This design was run with a modified .lib file in place of the original IHP SG13G2 PDK's. Gate delays, capacitances and power were changed (see the excerpt below), so these are not the results of the original IHP SG13G2. The PDK's .lef, .gds and wire RC files are unchanged.

## src/rtl/add_reducer_pipelined.sv

```systemverilog
// Pipelined add-reduction tree with valid/sideband delay line and an output accumulator.
// Optional sticky overflow output: define ADD_REDUCER_OVERFLOW_EN.
module add_reducer_pipelined #(
  parameter int WORD_WIDTH = 36,
  parameter int ADDENDS    = 8
) (
  input  logic                          clock,
  input  logic                          reset_n,
  input  logic                          in_valid,
  input  logic [ADDENDS*WORD_WIDTH-1:0] addends,
  input  logic                          acc_en,
  input  logic                          acc_clear,
  output logic                          out_valid,
  output logic [WORD_WIDTH-1:0]         reduction,
  output logic [WORD_WIDTH-1:0]         accumulator
`ifdef ADD_REDUCER_OVERFLOW_EN
  ,
  output logic                          overflow
`endif
);

  function automatic int level_cnt(input int k);
    int n;
    n = ADDENDS;
    for (int j = 0; j < k; j++) n = (n + 1) / 2;
    return n;
  endfunction

  // Bit offset of level k inside the flattened tree bus; level k nodes are WORD_WIDTH+k wide.
  function automatic int level_off(input int k);
    int o;
    o = 0;
    for (int j = 0; j < k; j++) o += level_cnt(j) * (WORD_WIDTH + j);
    return o;
  endfunction

  localparam int LEVELS = (ADDENDS > 1) ? $clog2(ADDENDS) : 0;
  localparam int SUM_W  = WORD_WIDTH + LEVELS;
  localparam int TREE_W = level_off(LEVELS + 1);

  wire [TREE_W-1:0] tree;
  wire [SUM_W-1:0]  sum_full;
  logic             vld_d, en_d, clr_d;
  logic             tree_ovf;
  logic [WORD_WIDTH:0] acc_sum;

  assign tree[ADDENDS*WORD_WIDTH-1:0] = addends;

  for (genvar k = 1; k <= LEVELS; k++) begin : g_level
    localparam int NP = level_cnt(k - 1);
    localparam int NC = level_cnt(k);
    localparam int WP = WORD_WIDTH + k - 1;
    localparam int WC = WORD_WIDTH + k;
    localparam int OP = level_off(k - 1);
    localparam int OC = level_off(k);
    for (genvar i = 0; i < NC; i++) begin : g_node
      logic [WC-1:0] node_next;
      logic [WC-1:0] node_q;
      if (2 * i + 1 < NP) begin : g_add
        assign node_next = WC'(tree[OP + 2*i*WP +: WP]) + WC'(tree[OP + (2*i+1)*WP +: WP]);
      end else begin : g_pass
        // Odd leftover element is registered unadded to keep every path the same depth.
        assign node_next = WC'(tree[OP + 2*i*WP +: WP]);
      end
      always_ff @(posedge clock) node_q <= node_next;
      assign tree[OC + i*WC +: WC] = node_q;
    end
  end

  assign sum_full = tree[level_off(LEVELS) +: SUM_W];

  if (LEVELS > 0) begin : g_side
    logic [LEVELS-1:0] vld_q, en_q, clr_q;
    always_ff @(posedge clock) begin
      if (!reset_n) begin
        vld_q <= '0;
        en_q  <= '0;
        clr_q <= '0;
      end else begin
        vld_q[0] <= in_valid;
        en_q[0]  <= in_valid & acc_en;
        clr_q[0] <= in_valid & acc_clear;
        for (int k = 1; k < LEVELS; k++) begin
          vld_q[k] <= vld_q[k-1];
          en_q[k]  <= en_q[k-1];
          clr_q[k] <= clr_q[k-1];
        end
      end
    end
    assign vld_d = vld_q[LEVELS-1];
    assign en_d  = en_q[LEVELS-1];
    assign clr_d = clr_q[LEVELS-1];
    assign tree_ovf = |sum_full[SUM_W-1:WORD_WIDTH];
  end else begin : g_noside
    assign vld_d = in_valid;
    assign en_d  = acc_en;
    assign clr_d = acc_clear;
    assign tree_ovf = 1'b0;
  end

  assign acc_sum = {1'b0, accumulator} + {1'b0, sum_full[WORD_WIDTH-1:0]};

  always_ff @(posedge clock) begin
    if (!reset_n) begin
      out_valid   <= 1'b0;
      reduction   <= '0;
      accumulator <= '0;
    end else begin
      out_valid <= vld_d;
      if (vld_d) begin
        reduction <= sum_full[WORD_WIDTH-1:0];
        if (clr_d)
          accumulator <= en_d ? sum_full[WORD_WIDTH-1:0] : '0;
        else if (en_d)
          accumulator <= acc_sum[WORD_WIDTH-1:0];
      end
    end
  end

`ifdef ADD_REDUCER_OVERFLOW_EN
  logic ovf_now;
  assign ovf_now = tree_ovf | (en_d & ~clr_d & acc_sum[WORD_WIDTH]);

  // A clearing vector restarts the sticky flag but still records its own overflow.
  always_ff @(posedge clock) begin
    if (!reset_n)
      overflow <= 1'b0;
    else if (vld_d)
      overflow <= clr_d ? ovf_now : (overflow | ovf_now);
  end
`else
  logic unused_ovf;
  assign unused_ovf = tree_ovf | acc_sum[WORD_WIDTH];
`endif

endmodule

```

## config.mk

```make
export PLATFORM = ihp-sg13g2
export DESIGN_NAME = add_reducer_pipelined
export DESIGN_NICKNAME = d
export VERILOG_FILES = /design/src/rtl/add_reducer_pipelined.sv
export SDC_FILE = /design/constraint.sdc
export NUM_CORES = 1
export LEC_CHECK = 0
export BUFFER_PORTS_ARGS = -buffer_cell sg13g2_buf_2
export CORE_MARGIN = 24
export CORE_UTILIZATION = 30
export DETAILED_ROUTE_END_ITERATION = 10
export GPL_ROUTABILITY_DRIVEN = 0
export LIB_FILES = /design/modified/sg13g2_stdcell_typ_1p20V_25C.lib
export PLACE_DENSITY = 0.46
export SLEW_MARGIN = 20
export SYNTH_ARGS = -nofsm -noshare
export SYNTH_HDL_FRONTEND = slang
export SYNTH_SLANG_ARGS = --single-unit
```

## constraint.sdc

```tcl
create_clock -name clock -period 3.3 [get_ports clock]
set_input_delay 0.165 -clock clock [delete_from_list [all_inputs] [get_ports clock]]
set_output_delay 0.165 -clock clock [all_outputs]
set_load 0.05 [all_outputs]
```

## ihp-sg13g2_excerpts/config.mk

```make
# Excerpt of ihp-sg13g2/config.mk
# A value set with ?= is a default, which the design's own settings replace.
export DONT_USE_CELLS += \
sg13g2_lgcp_1 \
sg13g2_sighold \
sg13g2_slgcp_1 \
sg13g2_dfrbp_2
export CORE_MARGIN ?= 17.5
export PLACE_DENSITY ?= 0.65
export MIN_ROUTING_LAYER    ?= Metal2
export MAX_ROUTING_LAYER    ?= Metal5
```

## ihp-sg13g2_excerpts/tech.lef

```lef
# Excerpt of ihp-sg13g2/lef/sg13g2_tech.lef
LAYER Metal1
  TYPE ROUTING ;
  DIRECTION HORIZONTAL ;
  PITCH 0.42 ;
  WIDTH 0.16 ;
END Metal1
LAYER Metal2
  TYPE ROUTING ;
  DIRECTION VERTICAL ;
  PITCH 0.48 ;
  WIDTH 0.20 ;
END Metal2
LAYER Metal3
  TYPE ROUTING ;
  DIRECTION HORIZONTAL ;
  PITCH 0.42 ;
  WIDTH 0.20 ;
END Metal3
LAYER Metal4
  TYPE ROUTING ;
  DIRECTION VERTICAL ;
  PITCH 0.48 ;
  WIDTH 0.20 ;
END Metal4
LAYER Metal5
  TYPE ROUTING ;
  DIRECTION HORIZONTAL ;
  PITCH 0.42 ;
  WIDTH 0.20 ;
END Metal5
# Excerpt of ihp-sg13g2/lef/sg13g2_stdcell.lef
SITE CoreSite
  CLASS CORE ;
  SIZE 0.48 BY 3.78 ;
END CoreSite
```

## ihp-sg13g2_excerpts/setRC.tcl

```tcl
# Excerpt of ihp-sg13g2/setRC.tcl
# kohm/um and pF/um, for estimates until the routed wires are extracted.
set_layer_rc -layer Metal2 -resistance 2.53519E-03 -capacitance 1.69121E-04
set_layer_rc -layer Metal3 -resistance 1.54329E-03 -capacitance 1.82832E-04
set_layer_rc -layer Metal4 -resistance 6.31424E-04 -capacitance 1.66454E-04
set_layer_rc -layer Metal5 -resistance 6.84051E-04 -capacitance 8.57431E-05
set_wire_rc -signal -resistance 2.07259E-03 -capacitance 1.73072E-04
set_wire_rc -clock -resistance 2.48603E-03 -capacitance 1.44812E-04
```

## ihp-sg13g2_excerpts/modified/cells.lib

```liberty
/* Modified .lib (not the original IHP SG13G2 values) */
/* An excerpt, not the whole library; the values are the modified ones that the flow read. It holds,
   for a selection of cell families, the type with the most instances after synthesis (run 1). Some
   cells of the worst setup path after synthesis (run 1) are included. Some of that path's arcs have
   their delay table, with only the index points near the path's slews and loads. Where several
   tables fit an arc's edges, the slowest sets its delay; tables that set no delay on this path are
   left out. The other tables are samples, cut to their first index points. Everything else is left
   out. */
/* /design/modified/sg13g2_stdcell_typ_1p20V_25C.lib (modified) */
library (sg13g2_stdcell_typ_1p20V_25C) {
  delay_model : table_lookup;
  capacitive_load_unit (1,pf);
  leakage_power_unit : "1pW";
  time_unit : "1ns";
  voltage_unit : "1V";
  nom_voltage : 1.2;
  power_lut_template (POWER_7x7ds1) {
    variable_1 : input_transition_time;
    variable_2 : total_output_net_capacitance;
  }
  lu_table_template (TIMING_DELAY_7x7ds1) {
    variable_1 : input_net_transition;
    variable_2 : total_output_net_capacitance;
  }
  power_lut_template (passive_POWER_7x1ds1) {
    variable_1 : input_transition_time;
  }
  cell (sg13g2_a21oi_1) {
    area : 9.072;
    cell_leakage_power : 178.584;
    pin (Y) {
      direction : "output";
      function : "!((A1*A2)+B1)";
    }
    pin (A1) {
      direction : "input";
      capacitance : 0.0030742;
    }
    pin (A2) {
      direction : "input";
      capacitance : 0.00311048;
    }
    pin (B1) {
      direction : "input";
      capacitance : 0.00293586;
    }
  }
  cell (sg13g2_a221oi_1) {
    area : 14.5152;
    pin (Y) {
      direction : "output";
      function : "!((A1*A2)+(B1*B2)+C1)";
      timing () {
        related_pin : "B1";
        timing_sense : negative_unate;
        timing_type : combinational;
        when : "(A1 * !A2 * B2 * !C1)";
        cell_rise (TIMING_DELAY_7x7ds1) {
          index_1 ("0.0186, 0.0966, 0.174");
          index_2 ("0.001, 0.0234");
          values ( \
            "0.104979, 0.325855", \
            "0.134316, 0.358545", \
            "0.155745, 0.387109" \
          );
        }
      }
    }
    pin (A1) {
      direction : "input";
      capacitance : 0.00302588;
    }
    pin (A2) {
      direction : "input";
      capacitance : 0.00306252;
    }
    pin (B1) {
      direction : "input";
      capacitance : 0.00298302;
    }
    pin (B2) {
      direction : "input";
      capacitance : 0.003081;
    }
    pin (C1) {
      direction : "input";
      capacitance : 0.00291302;
    }
  }
  cell (sg13g2_and2_1) {
    area : 9.072;
    cell_leakage_power : 305.494;
    pin (X) {
      direction : "output";
      function : "(A*B)";
    }
    pin (A) {
      direction : "input";
      capacitance : 0.00320363;
    }
    pin (B) {
      direction : "input";
      capacitance : 0.00319551;
    }
  }
  cell (sg13g2_and2_2) {
    area : 10.8864;
    pin (X) {
      direction : "output";
      function : "(A*B)";
      timing () {
        related_pin : "B";
        timing_sense : positive_unate;
        timing_type : combinational;
        cell_rise (TIMING_DELAY_7x7ds1) {
          index_1 ("0.0186, 0.0966");
          index_2 ("0.001, 0.0468");
          values ( \
            "0.114888, 0.21841", \
            "0.159581, 0.264042" \
          );
        }
      }
    }
    pin (A) {
      direction : "input";
      capacitance : 0.00319869;
    }
    pin (B) {
      direction : "input";
      capacitance : 0.00321706;
    }
  }
  cell (sg13g2_buf_1) {
    area : 7.2576;
    cell_leakage_power : 250.42;
    pin (X) {
      direction : "output";
      function : "A";
      timing () {
        related_pin : "A";
        timing_sense : positive_unate;
        timing_type : combinational;
        cell_fall (TIMING_DELAY_7x7ds1) {
          index_1 ("0.0186, 0.0966");
          index_2 ("0.001, 0.0234");
          values ( \
            "0.0426856, 0.0873917", \
            "0.0692399, 0.11513" \
          );
        }
      }
    }
    pin (A) {
      direction : "input";
      capacitance : 0.00262553;
    }
  }
  cell (sg13g2_dfrbpq_1) {
    area : 48.9888;
    cell_leakage_power : 1061.87;
    pin (Q) {
      direction : "output";
      function : "IQ";
      timing () {
        related_pin : "CLK";
        timing_sense : non_unate;
        timing_type : rising_edge;
        cell_rise (TIMING_DELAY_7x7ds1) {
          index_1 ("0.0186, 0.0966");
          index_2 ("0.039, 0.0648");
          values ( \
            "0.328441, 0.41756", \
            "0.375886, 0.464561" \
          );
        }
      }
    }
    pin (CLK) {
      direction : "input";
      capacitance : 0.00340671;
      internal_power () {
        rise_power (passive_POWER_7x1ds1) {
          index_1 ("0.0186, 0.0966, 0.174");
          values ( \
            "0.0058548, 0.00565007, 0.00566406" \
          );
        }
      }
    }
    pin (D) {
      direction : "input";
      capacitance : 0.00174613;
    }
    pin (RESET_B) {
      direction : "input";
      capacitance : 0.00625659;
    }
    ff (IQ,IQN) {
      clear : "RESET_B'";
      clocked_on : "CLK";
      next_state : "D";
    }
  }
  cell (sg13g2_inv_1) {
    area : 5.4432;
    cell_leakage_power : 69.9336;
    pin (Y) {
      direction : "output";
      function : "!(A)";
      timing () {
        related_pin : "A";
        timing_sense : negative_unate;
        timing_type : combinational;
        cell_rise (TIMING_DELAY_7x7ds1) {
          index_1 ("0.0186, 0.0966");
          index_2 ("0.001, 0.0234");
          values ( \
            "0.0162461, 0.0670686", \
            "0.0314684, 0.100629" \
          );
        }
      }
    }
    pin (A) {
      direction : "input";
      capacitance : 0.0040431;
    }
  }
  cell (sg13g2_mux2_1) {
    area : 18.144;
    cell_leakage_power : 386.752;
    pin (X) {
      direction : "output";
      function : "(!S*A0)+(S*A1)";
      timing () {
        related_pin : "S";
        timing_sense : negative_unate;
        timing_type : combinational;
        when : "(A0 * !A1)";
        cell_fall (TIMING_DELAY_7x7ds1) {
          index_1 ("0.0186, 0.0966");
          index_2 ("0.001, 0.0234");
          values ( \
            "0.169101, 0.249714", \
            "0.20983, 0.290356" \
          );
        }
      }
    }
    pin (A0) {
      direction : "input";
      capacitance : 0.00283616;
    }
    pin (A1) {
      direction : "input";
      capacitance : 0.0029423;
    }
    pin (S) {
      direction : "input";
      capacitance : 0.00515132;
    }
  }
  cell (sg13g2_nand2_1) {
    area : 7.2576;
    cell_leakage_power : 102.369;
    pin (Y) {
      direction : "output";
      function : "!(A*B)";
    }
    pin (A) {
      direction : "input";
      capacitance : 0.00386715;
    }
    pin (B) {
      direction : "input";
      capacitance : 0.00399068;
    }
  }
  cell (sg13g2_nand3_1) {
    area : 9.072;
    pin (Y) {
      direction : "output";
      function : "!(A*B*C)";
      timing () {
        related_pin : "B";
        timing_sense : negative_unate;
        timing_type : combinational;
        cell_rise (TIMING_DELAY_7x7ds1) {
          index_1 ("0.0186, 0.0966, 0.174, 0.3294");
          index_2 ("0.001, 0.0234, 0.039");
          values ( \
            "0.0280603, 0.0884405, 0.129601", \
            "0.0541946, 0.129602, 0.171874", \
            "0.0685238, 0.162835, 0.209537", \
            "0.0873083, 0.21501, 0.273081" \
          );
        }
      }
    }
    pin (A) {
      direction : "input";
      capacitance : 0.00385889;
    }
    pin (B) {
      direction : "input";
      capacitance : 0.00403272;
    }
    pin (C) {
      direction : "input";
      capacitance : 0.00399209;
    }
  }
  cell (sg13g2_nor2_1) {
    area : 7.2576;
    cell_leakage_power : 172.481;
    pin (Y) {
      direction : "output";
      function : "!(A+B)";
      timing () {
        related_pin : "A";
        timing_sense : negative_unate;
        timing_type : combinational;
        cell_rise (TIMING_DELAY_7x7ds1) {
          index_1 ("0.0186, 0.0966");
          index_2 ("0.001, 0.0234, 0.039");
          values ( \
            "0.0423674, 0.174646, 0.265323", \
            "0.0662667, 0.20608, 0.297062" \
          );
        }
      }
    }
    pin (A) {
      direction : "input";
      capacitance : 0.00416573;
    }
    pin (B) {
      direction : "input";
      capacitance : 0.00399911;
    }
  }
  cell (sg13g2_o21ai_1) {
    area : 9.072;
    cell_leakage_power : 211.489;
    pin (Y) {
      direction : "output";
      function : "!((A1+A2)*B1)";
      timing () {
        related_pin : "A1";
        timing_sense : negative_unate;
        timing_type : combinational;
        cell_fall (TIMING_DELAY_7x7ds1) {
          index_1 ("0.0186, 0.0966");
          index_2 ("0.001, 0.0234, 0.039");
          values ( \
            "0.0375376, 0.114521, 0.166938", \
            "0.0593019, 0.14301, 0.195805" \
          );
        }
      }
      internal_power () {
        related_pin : "B1";
        rise_power (POWER_7x7ds1) {
          index_1 ("0.0186, 0.0966, 0.174");
          index_2 ("0.001, 0.0234, 0.039");
          values ( \
            "0.00113925, 0.00148473, 0.0014796", \
            "0.00103608, 0.00132595, 0.00135217", \
            "0.00113583, 0.00122864, 0.00132037" \
          );
        }
      }
    }
    pin (A1) {
      direction : "input";
      capacitance : 0.00374242;
    }
    pin (A2) {
      direction : "input";
      capacitance : 0.00370807;
    }
    pin (B1) {
      direction : "input";
      capacitance : 0.00356269;
    }
  }
  cell (sg13g2_or2_1) {
    area : 9.072;
    cell_leakage_power : 136.725;
    pin (X) {
      direction : "output";
      function : "(A+B)";
    }
    pin (A) {
      direction : "input";
      capacitance : 0.00264156;
    }
    pin (B) {
      direction : "input";
      capacitance : 0.00245792;
    }
  }
  cell (sg13g2_or4_1) {
    area : 14.5152;
    pin (X) {
      direction : "output";
      function : "(A+B+C+D)";
      timing () {
        related_pin : "A";
        timing_sense : positive_unate;
        timing_type : combinational;
        cell_fall (TIMING_DELAY_7x7ds1) {
          index_1 ("0.0186, 0.0966, 0.174");
          index_2 ("0.001, 0.0234, 0.039");
          values ( \
            "0.169556, 0.248696, 0.286063", \
            "0.193384, 0.272505, 0.310527", \
            "0.210573, 0.290264, 0.327965" \
          );
        }
      }
    }
    pin (A) {
      direction : "input";
      capacitance : 0.002769;
    }
    pin (B) {
      direction : "input";
      capacitance : 0.00267195;
    }
    pin (C) {
      direction : "input";
      capacitance : 0.0026369;
    }
    pin (D) {
      direction : "input";
      capacitance : 0.00254905;
    }
  }
  cell (sg13g2_tiehi) {
    area : 7.2576;
    cell_leakage_power : 106.261;
    pin (L_HI) {
      direction : "output";
      function : "1";
    }
  }
  cell (sg13g2_xnor2_1) {
    area : 14.5152;
    cell_leakage_power : 451.859;
    pin (Y) {
      direction : "output";
      function : "!(A^B)";
      timing () {
        related_pin : "B";
        timing_sense : non_unate;
        timing_type : combinational;
        cell_rise (TIMING_DELAY_7x7ds1) {
          index_1 ("0.0186, 0.0966");
          index_2 ("0.001, 0.0234");
          values ( \
            "0.044783, 0.1712", \
            "0.0716671, 0.205412" \
          );
        }
      }
      internal_power () {
        related_pin : "B";
        rise_power (POWER_7x7ds1) {
          index_1 ("0.0186, 0.0966");
          index_2 ("0.001, 0.0234, 0.039");
          values ( \
            "0.00636373, 0.00633728, 0.0061929", \
            "0.00609398, 0.0062201, 0.00618945" \
          );
        }
      }
    }
    pin (A) {
      direction : "input";
      capacitance : 0.00674615;
    }
    pin (B) {
      direction : "input";
      capacitance : 0.00610597;
    }
  }
}
```

# results with the modified .lib
# [Yosys cells after proc, flatten, opt, wreduce, memory -nomap -nowiden]
# Index checks and enable logic that the tools add are counted.
[classes] addsub=8 n_mux=3 bitwise=2 reduce_logical=2
[op_table] op="adder 36 bit" count=8
[op_table] op="two-way mux 36 bit" count=3
[op_table] op="AND 1 bit" count=2
[op_table] op="AND reduction 2 bit" count=1
[op_table] op="nonzero test 2 bit" count=1
[word_totals] regBits=334 word_cells=28

# [Logic depth before layout (Yosys ltp)]
# Gate-level depths: netlist (run 1).
[logic_depth] ltp_word=3 depth_mapped=23

# [Least setup slack after synthesis (run 1)]
# Ideal clock, no wire load.
[synth_timing] path_kind="reg-to-reg" from="reg accumulator[0]" to="reg accumulator[34]" arrival_ps=2879 setup_slack_ps=243 stages_incl_launch_ff=20 period_less_slack_ps=3057 path_cell_list="dfrbpq_1 > a22oi_1 > o21ai_1 > a21oi_2 > o21ai_1 > a21o_2 > a221oi_1 > o21ai_1 > nand4_1 > nand3_1 > a221oi_1 > buf_1 > or4_1 > and3_2 > o21ai_1 > and2_2 > o21ai_1 > xnor2_1 > mux2_1 > a221oi_1"
[synth_between] elab_chain_len=3
[synth_lines] element="start, declared" line="15" text="output logic [WORD_WIDTH-1:0] accumulator"
[synth_lines] element="start signal, assigned" line="113" text="accumulator <= en_d ? sum_full[WORD_WIDTH-1:0] : '0;"
[synth_lines] element="start signal, assigned" line="115" text="accumulator <= acc_sum[WORD_WIDTH-1:0];"
[synth_lines] element="adder 36 bit" line="101" text="assign acc_sum = {1'b0, accumulator} + {1'b0, sum_full[WORD_WIDTH-1:0]};"
[synth_lines] element="two-way mux 36 bit" line="114" text="else if (en_d)"
[synth_lines] element="two-way mux 36 bit" line="112" text="if (clr_d)"
# Every way passes these cells. The select of a mux whose other input is x is not followed.
# A chain may end at the register's enable or synchronous reset.

# [Worst setup path in the final report (run 1)]
[layout_timing] from="reg accumulator[1]" to="reg accumulator[34]"
# Same word-level chain as after synthesis.

# [Use of the excerpt's cells after synthesis (run 1)]
[synth_cell_usage] cell="xnor2_1" count=366 area_um2=5312.6
[synth_cell_usage] cell="dfrbpq_1" count=334 area_um2=16362.3
[synth_cell_usage] cell="buf_1" count=332 area_um2=2409.5
[synth_cell_usage] cell="o21ai_1" count=309 area_um2=2803.2
[synth_cell_usage] cell="nand2_1" count=283 area_um2=2053.9
[synth_cell_usage] cell="nor2_1" count=250 area_um2=1814.4
[synth_cell_usage] cell="a21oi_1" count=239 area_um2=2168.2
[synth_cell_usage] cell="inv_1" count=164 area_um2=892.7
[synth_cell_usage] cell="nand3_1" count=104 area_um2=943.5
[synth_cell_usage] cell="or2_1" count=67 area_um2=607.8
[synth_cell_usage] cell="and2_1" count=66 area_um2=598.8
[synth_cell_usage] cell="a221oi_1" count=61 area_um2=885.4
[synth_cell_usage] cell="mux2_1" count=9 area_um2=163.3
[synth_cell_usage] cell="or4_1" count=2 area_um2=29.0
[synth_cell_usage] cell="and2_2" count=1 area_um2=10.9
[synth_cell_usage] cell="tiehi" count=1 area_um2=7.3
[synth_cell_usage] cell="types not in the excerpt (23)" count=671 area_um2=7951.4
[synth_cell_usage] cell="all cells" count=3259 area_um2=45014.2

# [Worst setup path after synthesis (run 1), arc by arc]
# Ideal clock, no wire load.
[synth_launch] path_kind="reg-to-reg" launch_clk_at_ns=0.0000
[synth_arcs] cell="dfrbpq_1" pins="CLK to Q" edge_in_out="rise to rise" input_transition_ns=0.0000 output_load_pF=0.0632 cell_delay_ns=0.4010
[synth_arcs] cell="a22oi_1" pins="A1 to Y" edge_in_out="rise to fall" input_transition_ns=0.3259 output_load_pF=0.0074 cell_delay_ns=0.1850
[synth_arcs] cell="o21ai_1" pins="A2 to Y" edge_in_out="fall to rise" input_transition_ns=0.1419 output_load_pF=0.0104 cell_delay_ns=0.1398
[synth_arcs] cell="a21oi_2" pins="A2 to Y" edge_in_out="rise to fall" input_transition_ns=0.1227 output_load_pF=0.0074 cell_delay_ns=0.0994
[synth_arcs] cell="o21ai_1" pins="A2 to Y" edge_in_out="fall to rise" input_transition_ns=0.0636 output_load_pF=0.0131 cell_delay_ns=0.1318
[synth_arcs] cell="a21o_2" pins="A1 to X" edge_in_out="rise to rise" input_transition_ns=0.1350 output_load_pF=0.0062 cell_delay_ns=0.1611
[synth_arcs] cell="a221oi_1" pins="A1 to Y" edge_in_out="rise to fall" input_transition_ns=0.0381 output_load_pF=0.0036 cell_delay_ns=0.0795
[synth_arcs] cell="o21ai_1" pins="A1 to Y" edge_in_out="fall to rise" input_transition_ns=0.0784 output_load_pF=0.0116 cell_delay_ns=0.1328
[synth_arcs] cell="nand4_1" pins="B to Y" edge_in_out="rise to fall" input_transition_ns=0.1226 output_load_pF=0.0070 cell_delay_ns=0.1461
[synth_arcs] cell="nand3_1" pins="B to Y" edge_in_out="fall to rise" input_transition_ns=0.1167 output_load_pF=0.0133 cell_delay_ns=0.1020
[synth_arcs] cell="a221oi_1" pins="A1 to Y" edge_in_out="rise to fall" input_transition_ns=0.0819 output_load_pF=0.0026 cell_delay_ns=0.0969
[synth_arcs] cell="buf_1" pins="A to X" edge_in_out="fall to fall" input_transition_ns=0.0919 output_load_pF=0.0135 cell_delay_ns=0.0932
[synth_arcs] cell="or4_1" pins="A to X" edge_in_out="fall to fall" input_transition_ns=0.0423 output_load_pF=0.0031 cell_delay_ns=0.1843
[synth_arcs] cell="and3_2" pins="B to X" edge_in_out="fall to fall" input_transition_ns=0.0388 output_load_pF=0.0134 cell_delay_ns=0.1418
[synth_arcs] cell="o21ai_1" pins="A2 to Y" edge_in_out="fall to rise" input_transition_ns=0.0508 output_load_pF=0.0074 cell_delay_ns=0.0946
[synth_arcs] cell="and2_2" pins="B to X" edge_in_out="rise to rise" input_transition_ns=0.0912 output_load_pF=0.0132 cell_delay_ns=0.1843
[synth_arcs] cell="o21ai_1" pins="A1 to Y" edge_in_out="rise to fall" input_transition_ns=0.0617 output_load_pF=0.0112 cell_delay_ns=0.0863
[synth_arcs] cell="xnor2_1" pins="B to Y" edge_in_out="fall to rise" input_transition_ns=0.0704 output_load_pF=0.0052 cell_delay_ns=0.0872
[synth_arcs] cell="mux2_1" pins="S to X" edge_in_out="rise to fall" input_transition_ns=0.0839 output_load_pF=0.0030 cell_delay_ns=0.2103
[synth_arcs] cell="a221oi_1" pins="B1 to Y" edge_in_out="fall to rise" input_transition_ns=0.0434 output_load_pF=0.0017 cell_delay_ns=0.1216
[synth_capture] arrival_ns=2.8792 required_ns=3.1224 setup_slack_ns=0.2432

# results with the modified .lib
==> results.tsv, run 1 <==
stage	metric	value	unit
run_status	status	finished clean	
floorplanning	die area	190000	um2
sta	Final Skew	0.00790	ns
cells_and_area	final net count	4059	
sta	Slew Viols, Final	0	
sta	fin crit period	3.09	ns
clock_tree	Root Buffer	buf_16	
sta	max-fanout violation count	0	
job	max cap viols	0	
drt	Pre-antenna DRT Iters	4	
pwr	power share of the combinational group	0.359	
yosys	Post-synth top flop	dfrbpq_1	
clock_tree	CTS tree	done	
clock_tree	clock slew at reported path FFs	0.02	ns
clock_tree	# clock sinks	334	
yosys	#FFs+latches synth	334	
pwr	sw power	5.26	mW
drt	Routed Wire Length	95.9	mm
grt	GRT overflow	0	
clock_tree	worst-skew pair later-pin latency	0.24	ns
yosys	area leader, netlist	dfrbpq_1	
critical_path	CP Launch Type	flop	
grt	first-pass GRT wire length	144	mm
drt	wire length on Metal3	44.3	mm
critical_path	crit-path max FO	5	
sta	fmax	0.324	GHz
critical_path	reg-to-reg slack, setup	0.21	ns
drt	vias per cell	5.55	
sta	Worst Tran Pin Value	0.370	ns
floorplanning	Starting Density	0.304	
grt	initial antenna violation count	0	
floorplanning	Well Taps	0	
placed_design	Port Buf Inserts	365	
pwr	cell internal pwr	7.23	mW
floorplanning	Rows	101	
yosys	post-synth cell types	39	
drt	DR iter-0 viols	894	
sta	Final setup viols	0	
floorplanning	# IOs	366	
yosys	most common cell in the netlist	xnor2_1	
floorplanning	Chip Width	435	um
clock_tree	clock buffer count from CTS	51	
pwr	pwr/cell area	243	nW/um2
yosys	Mapped Area	45000	um2
drt	DRC viols	0	
cells_and_area	Filler Cell Count	9823	
grt	largest net degree at the start of global routing	9	
yosys	post-synthesis sequential area ratio	0.363	
pwr	clock network power share	0.266	
pwr	sequential power share	0.375	
sta	Hold Fails Final Rpt	0	
clock_tree	clock buffer depth	3	
drt	Metal2 WL	50.6	mm
pwr	Net Sw Frac	0.421	
cells_and_area	Area growth, synth to finish	14.4	%
sta	max_slew headroom	0.853	
floorplanning	Placeable Area	148000	um2
yosys	synth warn	1	
critical_path	Critical Path RT	3.36	ns
clock_tree	H-tree levels	3	
drt	via count	21000	
drt	Metal4 routed WL	1.04	mm
critical_path	Data arrival, critical path	3.15	ns
pwr	Peak VDD IR	12200	uV
drt	routed len/inst	25.4	um
cells_and_area	share of layout cells above drive strength 1	0.124	
placed_design	post-DP HPWL	80.2	mm
grt	vias in the first global route	21400	
critical_path	crit path kind	reg -> reg	
cells_and_area	final core occ	0.348	
yosys	Synth Instances	3259	
yosys	leading post-synthesis cells by cell area	dfrbpq_1 36%, xnor2_1 12%, o21ai_1 6.2%, buf_1 5.4%, xor2_1 5.1%	
pwr	leakage	11500	nW
grt	all-layer global routing usage	0.0644	
min_path	type of the worst min-delay path	in -> reg	
critical_path	Worst setup EP type	flop	
sta	final worst-path cycle share	0.936	
sta	total negative slack	0	ns
sta	RSZ-0062 raised after global routing	yes	
drt	Antenna Nets Post-Route	0	
yosys	most common library cells after synthesis	366 x xnor2_1, 334 x dfrbpq_1, 332 x buf_1, 309 x o21ai_1, 283 x nand2_1	
yosys	Synth top area share	0.363	
yosys	post-synthesis area per instance	13.8	um2
floorplanning	die height	435	um
==> worst max-delay path, cell delays in order, from the launching register on <==
cell and delay (ns):
dfrbpq_2 0.25, a22oi_1 0.14, o21ai_1 0.12, a21oi_2 0.11, o21ai_1 0.08, a21o_2 0.17
a221oi_1 0.18, o21ai_1 0.12, nand4_1 0.09, nand3_1 0.14, a221oi_1 0.31, or4_1 0.16
and3_2 0.23, nand2_1 0.09, and2_2 0.15, o21ai_1 0.12, xnor2_1 0.11, mux2_1 0.22
a221oi_1 0.13
==> metrics by stage <==
step / cells / worst slack [ns] / cell area, um2 / hold WS, ns / power [mW]
2_1_floorplan: 3592 / 0.243 / 47400 / 0.247 / 8.08
3_3_place_gp: 3694 / 0.0128 / 48700 / 0.326 / 9.29
3_5_place_dp: 3694 / -0.0165 / 48700 / 0.327 / 9.32
4_1_cts: 3753 / 0.0570 / 51300 / 0.0165 / 12.7
5_1_grt: 3771 / -0.0242 / 51500 / 0.0260 / 13.7
6_report: 3772 / 0.210 / 51500 / 0.0892 / 12.5
==> power by group through the flow <==
stage               logic (mW)  registers [mW]  clock network, mW
floorplan                 3.94            4.14                  0
global placement          4.57            4.73                  0
detailed placement        4.58            4.73                  0
CTS                       4.61            4.71               3.42
global route              5.24            4.85               3.58
finish                    4.49            4.69               3.33
==> cell families (layout without fill, tap and decap cells) <==
group | Yosys count | after routing | share of synthesized area
mux | 9 | 9 | 0.00363
simple gates | 1064 | 1064 | 0.202
buf+inv | 535 | 714 | 0.0826
xor+xnor | 525 | 525 | 0.169
compound gates | 791 | 791 | 0.179
flops | 334 | 334 | 0.363
other cells | 1 | 335 | 0.000161
==> cell usage in the layout (no fill, tap or decap), drive strengths merged, types with 9 or more instances in the layout <==
cell,Yosys,layout
and3,24,24
nor3,83,83
nand4,36,36
o21ai,309,309
nand3b,18,18
tiehi,1,334
nand2,285,285
inv,164,165
buf,371,549
xor2,159,159
or2,68,68
xnor2,366,366
nor4,19,19
dfrbpq,334,334
a21o,97,97
or3,21,21
a21oi,247,247
nand2b,52,52
nor2,253,253
a22oi,77,77
nand3,104,104
a221oi,61,61
nor2b,30,30
and2,67,67
mux2,9,9
==> per-layer routing <==
layer / global-route usage / vias up / share of wire
Metal2: 0.150 / 9096 / 0.53
Metal3: 0.110 / 153 / 0.46
Metal4: 0.000504 / 0 / 0.011
Metal1: - / 11700 / -
Metal5: 0 / - / 0
==> path summary, 6_finish.rpt <==
path	from	endpoint	cells after the start
setup reg to reg	accumulator[1]$_SDFFE_PN0P_	accumulator[34]$_SDFFE_PN0P_	18
hold / removal	addends[36]	g_level[1].g_node[0].node_q[0]$_DFF_P_	2
hold reg to reg	g_side.vld_q[0]$_SDFF_PN0_	g_side.vld_q[1]$_SDFF_PN0_	1
setup / recovery	accumulator[1]$_SDFFE_PN0P_	accumulator[34]$_SDFFE_PN0P_	18
==> final cells by class <==
cell class              instances  area [um2]  area share
diodes                          1        5.44    0.000106
clock buffers                  57        2590      0.0502
clock inverters                 1        7.26    0.000141
inverters                     164         893      0.0173
multi-input cells            2389       25000       0.485
flip-flops and latches        334       16400       0.318
tie cells                     334        2420      0.0471
repair buffers                492        4250      0.0826
==> flip-flops by register name (all words and copies together), names as in the netlist <==
signal and count:
reduction 36, g_side.vld_q 3, g_level.g_node.node_q 252, g_side.en_q 3
out_valid 1, g_side.clr_q 3, accumulator 36
==> repair_timing <==
| item | 4_1_cts | 5_1_grt |
|---|---|---|
| resized for setup | 0 | 14 |
| hold buffers | 0 | 0 |
| cloned | 0 | 0 |
| hold endpoints to repair | 0 | 0 |
| setup endpoints to repair | 1 | 16 |
| pin swaps | 0 | 21 |
| setup buffers | 1 | 18 |
Power figures use the tool's default switching activity.
==> run 2, diff against run 1 <==
Settings changed: CORE_ASPECT_RATIO set to 1.5.
# results with the modified .lib
==> run 2 against run 1 <==
Effect of this change: die area increased by 0.40%; utilization is 0.081 points higher; critical path depth rose by 3; wire length decreased by 0.88%.
==> results.tsv, run 2 (synthesis results as in run 1) <==
stage	metric	value	unit	change
run_status	status	finished clean		unchanged
cells_and_area	biggest regs	g_level.g_node.node_q x252, accumulator x36, reduction x36		unchanged
clock_tree	# clock sinks	334		unchanged
cells_and_area	max reg flops	252		unchanged
grt	all-layer global routing usage	0.0644		about the same
critical_path	CP most frequent cell	o21ai_1		unchanged
sta	Fin Hold WS	0.0891	ns	was 0.0892 ns
drt	Pre-antenna DRT Iters	5		was 4
job	max cap viols	0		unchanged
pwr	Power Total	12.5	mW	about the same
sta	Final setup viols	0		unchanged
critical_path	Worst path slowest cell	dfrbpq_2		was a221oi_1
clock_tree	clock buffer depth	3		unchanged
sta	fin crit period	3.06	ns	was 3.09 ns
sta	max-fanout violation count	0		unchanged
grt	Metal2 Use GR	0.162		was 0.150
grt	largest net degree at the start of global routing	9		unchanged
floorplanning	die area	190000	um2	about the same
grt	most crowded layer after global routing	Metal2		unchanged
grt	grt Metal4 use	0.000132		was 0.000504
min_path	Hold Crit Depth	2		unchanged
sta	Final Skew	0.0103	ns	was 0.00790 ns
critical_path	reg-to-reg slack, setup	0.24	ns	was 0.21 ns
drt	Routed Wire Length	95.1	mm	was 95.9 mm
drt	Antenna Nets Post-Route	0		unchanged
sta	fmax	0.327	GHz	was 0.324 GHz
cells_and_area	final core occ	0.349		was 0.348
critical_path	cell family with most CP delay	compound AO/OA/AOI/OAI gates		unchanged
floorplanning	Chip Width	364	um	was 435 um
placed_design	pre-CTS WS	-0.138	ns	was -0.0165 ns
drt	routed len/inst	25.1	um	was 25.4 um
grt	initial antenna violation count	0		unchanged
critical_path	RR Endpoint	accumulator[34]$_SDFFE_PN0P_		unchanged
min_path	worst hold path startpoint	addends[144]		was addends[36]
floorplanning	die height	522	um	was 435 um
sta	total negative slack	0	ns	unchanged
critical_path	r2r startpoint	accumulator[1]$_SDFFE_PN0P_		unchanged
grt	vias in the first global route	21200		was 21400
cells_and_area	share of layout cells above drive strength 1	0.125		was 0.124
clock_tree	H-tree levels	3		unchanged
clock_tree	Root Buffer	buf_16		unchanged
clock_tree	clock buffer count from CTS	51		unchanged
critical_path	Data arrival, critical path	3.13	ns	was 3.15 ns
min_path	WHS Endpoint	g_level[1].g_node[2].node_q[0]$_DFF_P_		was g_level[1].g_node[0].node_q[0]$_DFF_P_
cells_and_area	most used cells in the layout excluding fill and tap cells	377 x buf_2, 366 x xnor2_1, 334 x tiehi		was 372 x buf_2, 366 x xnor2_1, 334 x tiehi
critical_path	crit path cell chain	a22oi_1 > o21ai_1 > buf_2 > a21oi_2 > o21ai_1 > a21o_2 > a221oi_1 > o21ai_1 > nand4_1 > buf_1 > nand3_1 > a221oi_1 > buf_2 > or4_1 > and3_2 > nand2_1 > and2_2 > o21ai_1 > xnor2_1 > mux2_1 > a221oi_1		was a22oi_1 > o21ai_1 > a21oi_2 > o21ai_1 > a21o_2 > a221oi_1 > o21ai_1 > nand4_1 > nand3_1 > a221oi_1 > or4_1 > and3_2 > nand2_1 > and2_2 > o21ai_1 > xnor2_1 > mux2_1 > a221oi_1
grt	Metal3 Track Usage GR	0.101		was 0.110
sta	Slew Viols, Final	0		unchanged
placed_design	Post-Place Cells	3704		was 3694
placed_design	Port Buf Inserts	365		unchanged
pwr	pwr/cell area	241	nW/um2	was 243 nW/um2
critical_path	Critical Path RT	3.37	ns	was 3.36 ns
pwr	Peak VDD IR	6210	uV	was 12200 uV
drt	Metal4 routed WL	1.20	mm	was 1.04 mm
sta	post-route setup slack	0.238	ns	was 0.210 ns
drt	DRC viols	0		unchanged
critical_path	WP depth	21		was 18
cells_and_area	most common cell after layout, fill and taps aside	buf_2		unchanged
cells_and_area	antenna diode count	0		was 1
placed_design	post-DP HPWL	79.3	mm	was 80.2 mm
critical_path	Buf/Inv on CP	3		was 0
critical_path	Worst setup EP type	flop		unchanged
grt	first-pass GRT wire length	144	mm	about the same
sta	Hold Fails Final Rpt	0		unchanged
critical_path	r2r worst-path depth	21		was 18
cells_and_area	Largest Register	g_level.g_node.node_q		unchanged
pwr	leakage	11500	nW	about the same
grt	GRT overflow	0		unchanged
drt	DR iter-0 viols	895		was 894
floorplanning	# IOs	366		unchanged
drt	wire length on Metal3	41.0	mm	was 44.3 mm
cells_and_area	final net count	4075		was 4059
drt	Metal2 WL	52.9	mm	was 50.6 mm
placed_design	placed inst area	48800	um2	was 48700 um2
floorplanning	Well Taps	0		unchanged
cells_and_area	Design Area, Final	51700	um2	was 51500 um2
clock_tree	worst-skew pair later-pin latency	0.25	ns	was 0.24 ns
drt	vias per cell	5.54		was 5.55
sta	final worst-path cycle share	0.928		was 0.936
critical_path	crit path kind	reg -> reg		unchanged
clock_tree	clock slew at reported path FFs	0.02	ns	about the same
sta	max_slew headroom	0.865		was 0.853
floorplanning	Rows	124		was 101
min_path	type of the worst min-delay path	in -> reg		unchanged
cells_and_area	Area growth, synth to finish	14.8	%	was 14.4%
cells_and_area	Non-Filler Instances	3787		was 3772
sta	Worst Tran Pin Value	0.340	ns	was 0.370 ns
clock_tree	CTS tree	done		unchanged
critical_path	slowest cell delay on critical path	0.24	ns	was 0.31 ns
floorplanning	Placeable Area	148000	um2	about the same
drt	via count	21000		about the same
floorplanning	Starting Density	0.304		about the same
critical_path	crit-path max FO	3		was 5
critical_path	CP Launch Type	flop		unchanged
-- run 2: how the worst max path moves through the flow --
| stage | from | slack, ns | endpoint |
|---|---|---|---|
| 3_3_place_gp | addends[5] | -0.1 | g_level[1].g_node[0].node_q[35]$_DFF_P_ |
| 6_report | accumulator[1]$_SDFFE_PN0P_ | 0.24 | accumulator[34]$_SDFFE_PN0P_ |
| 4_1_cts | g_level[2].g_node[1].node_q[1]$_DFF_P_ | 0.03 | g_level[3].g_node[0].node_q[35]$_DFF_P_ |
| 5_1_grt | g_level[1].g_node[3].node_q[4]$_DFF_P_ | -0.01 | g_level[2].g_node[1].node_q[35]$_DFF_P_ |
| 3_5_place_dp | addends[5] | -0.14 | g_level[1].g_node[0].node_q[35]$_DFF_P_ |
| 2_1_floorplan | accumulator[0]$_SDFFE_PN0P_ | 0.24 | accumulator[34]$_SDFFE_PN0P_ |
-- run 2: final cells by class --
| type | instances | area, um2 |
|---|---|---|
| inverters | 164 | 893 |
| clock buffers | 57 | 2590 |
| clock inverters | 1 | 7.26 |
| tie cells | 334 | 2420 |
| repair buffers | 508 | 4440 |
| fillers | 9874 | 96400 |
| multi-input cells | 2389 | 25000 |
| flip-flops and latches | 334 | 16400 |
-- run 2: layer usage --
layer / vias to the layer above / part of all wire
Metal2: 9061 / 0.56
Metal1: 11700 / -
Metal5: - / 0.00013
Metal3: 191 / 0.43
Metal4: 5 / 0.013
-- run 2: what timing repair did --
action | CTS | global route
pin swaps | 1 | 22
endpoints found under the hold margin | 0 | 3
setup buffers | 1 | 20
resized for setup | 0 | 13
endpoints found under the setup margin | 1 | 18
hold buffers | 0 | 4
-- run 2: where the power goes --
part / internal [mW] / switching (mW)
combinational: 1.61 / 2.86
sequential: 3.76 / 0.895
clock: 1.86 / 1.46
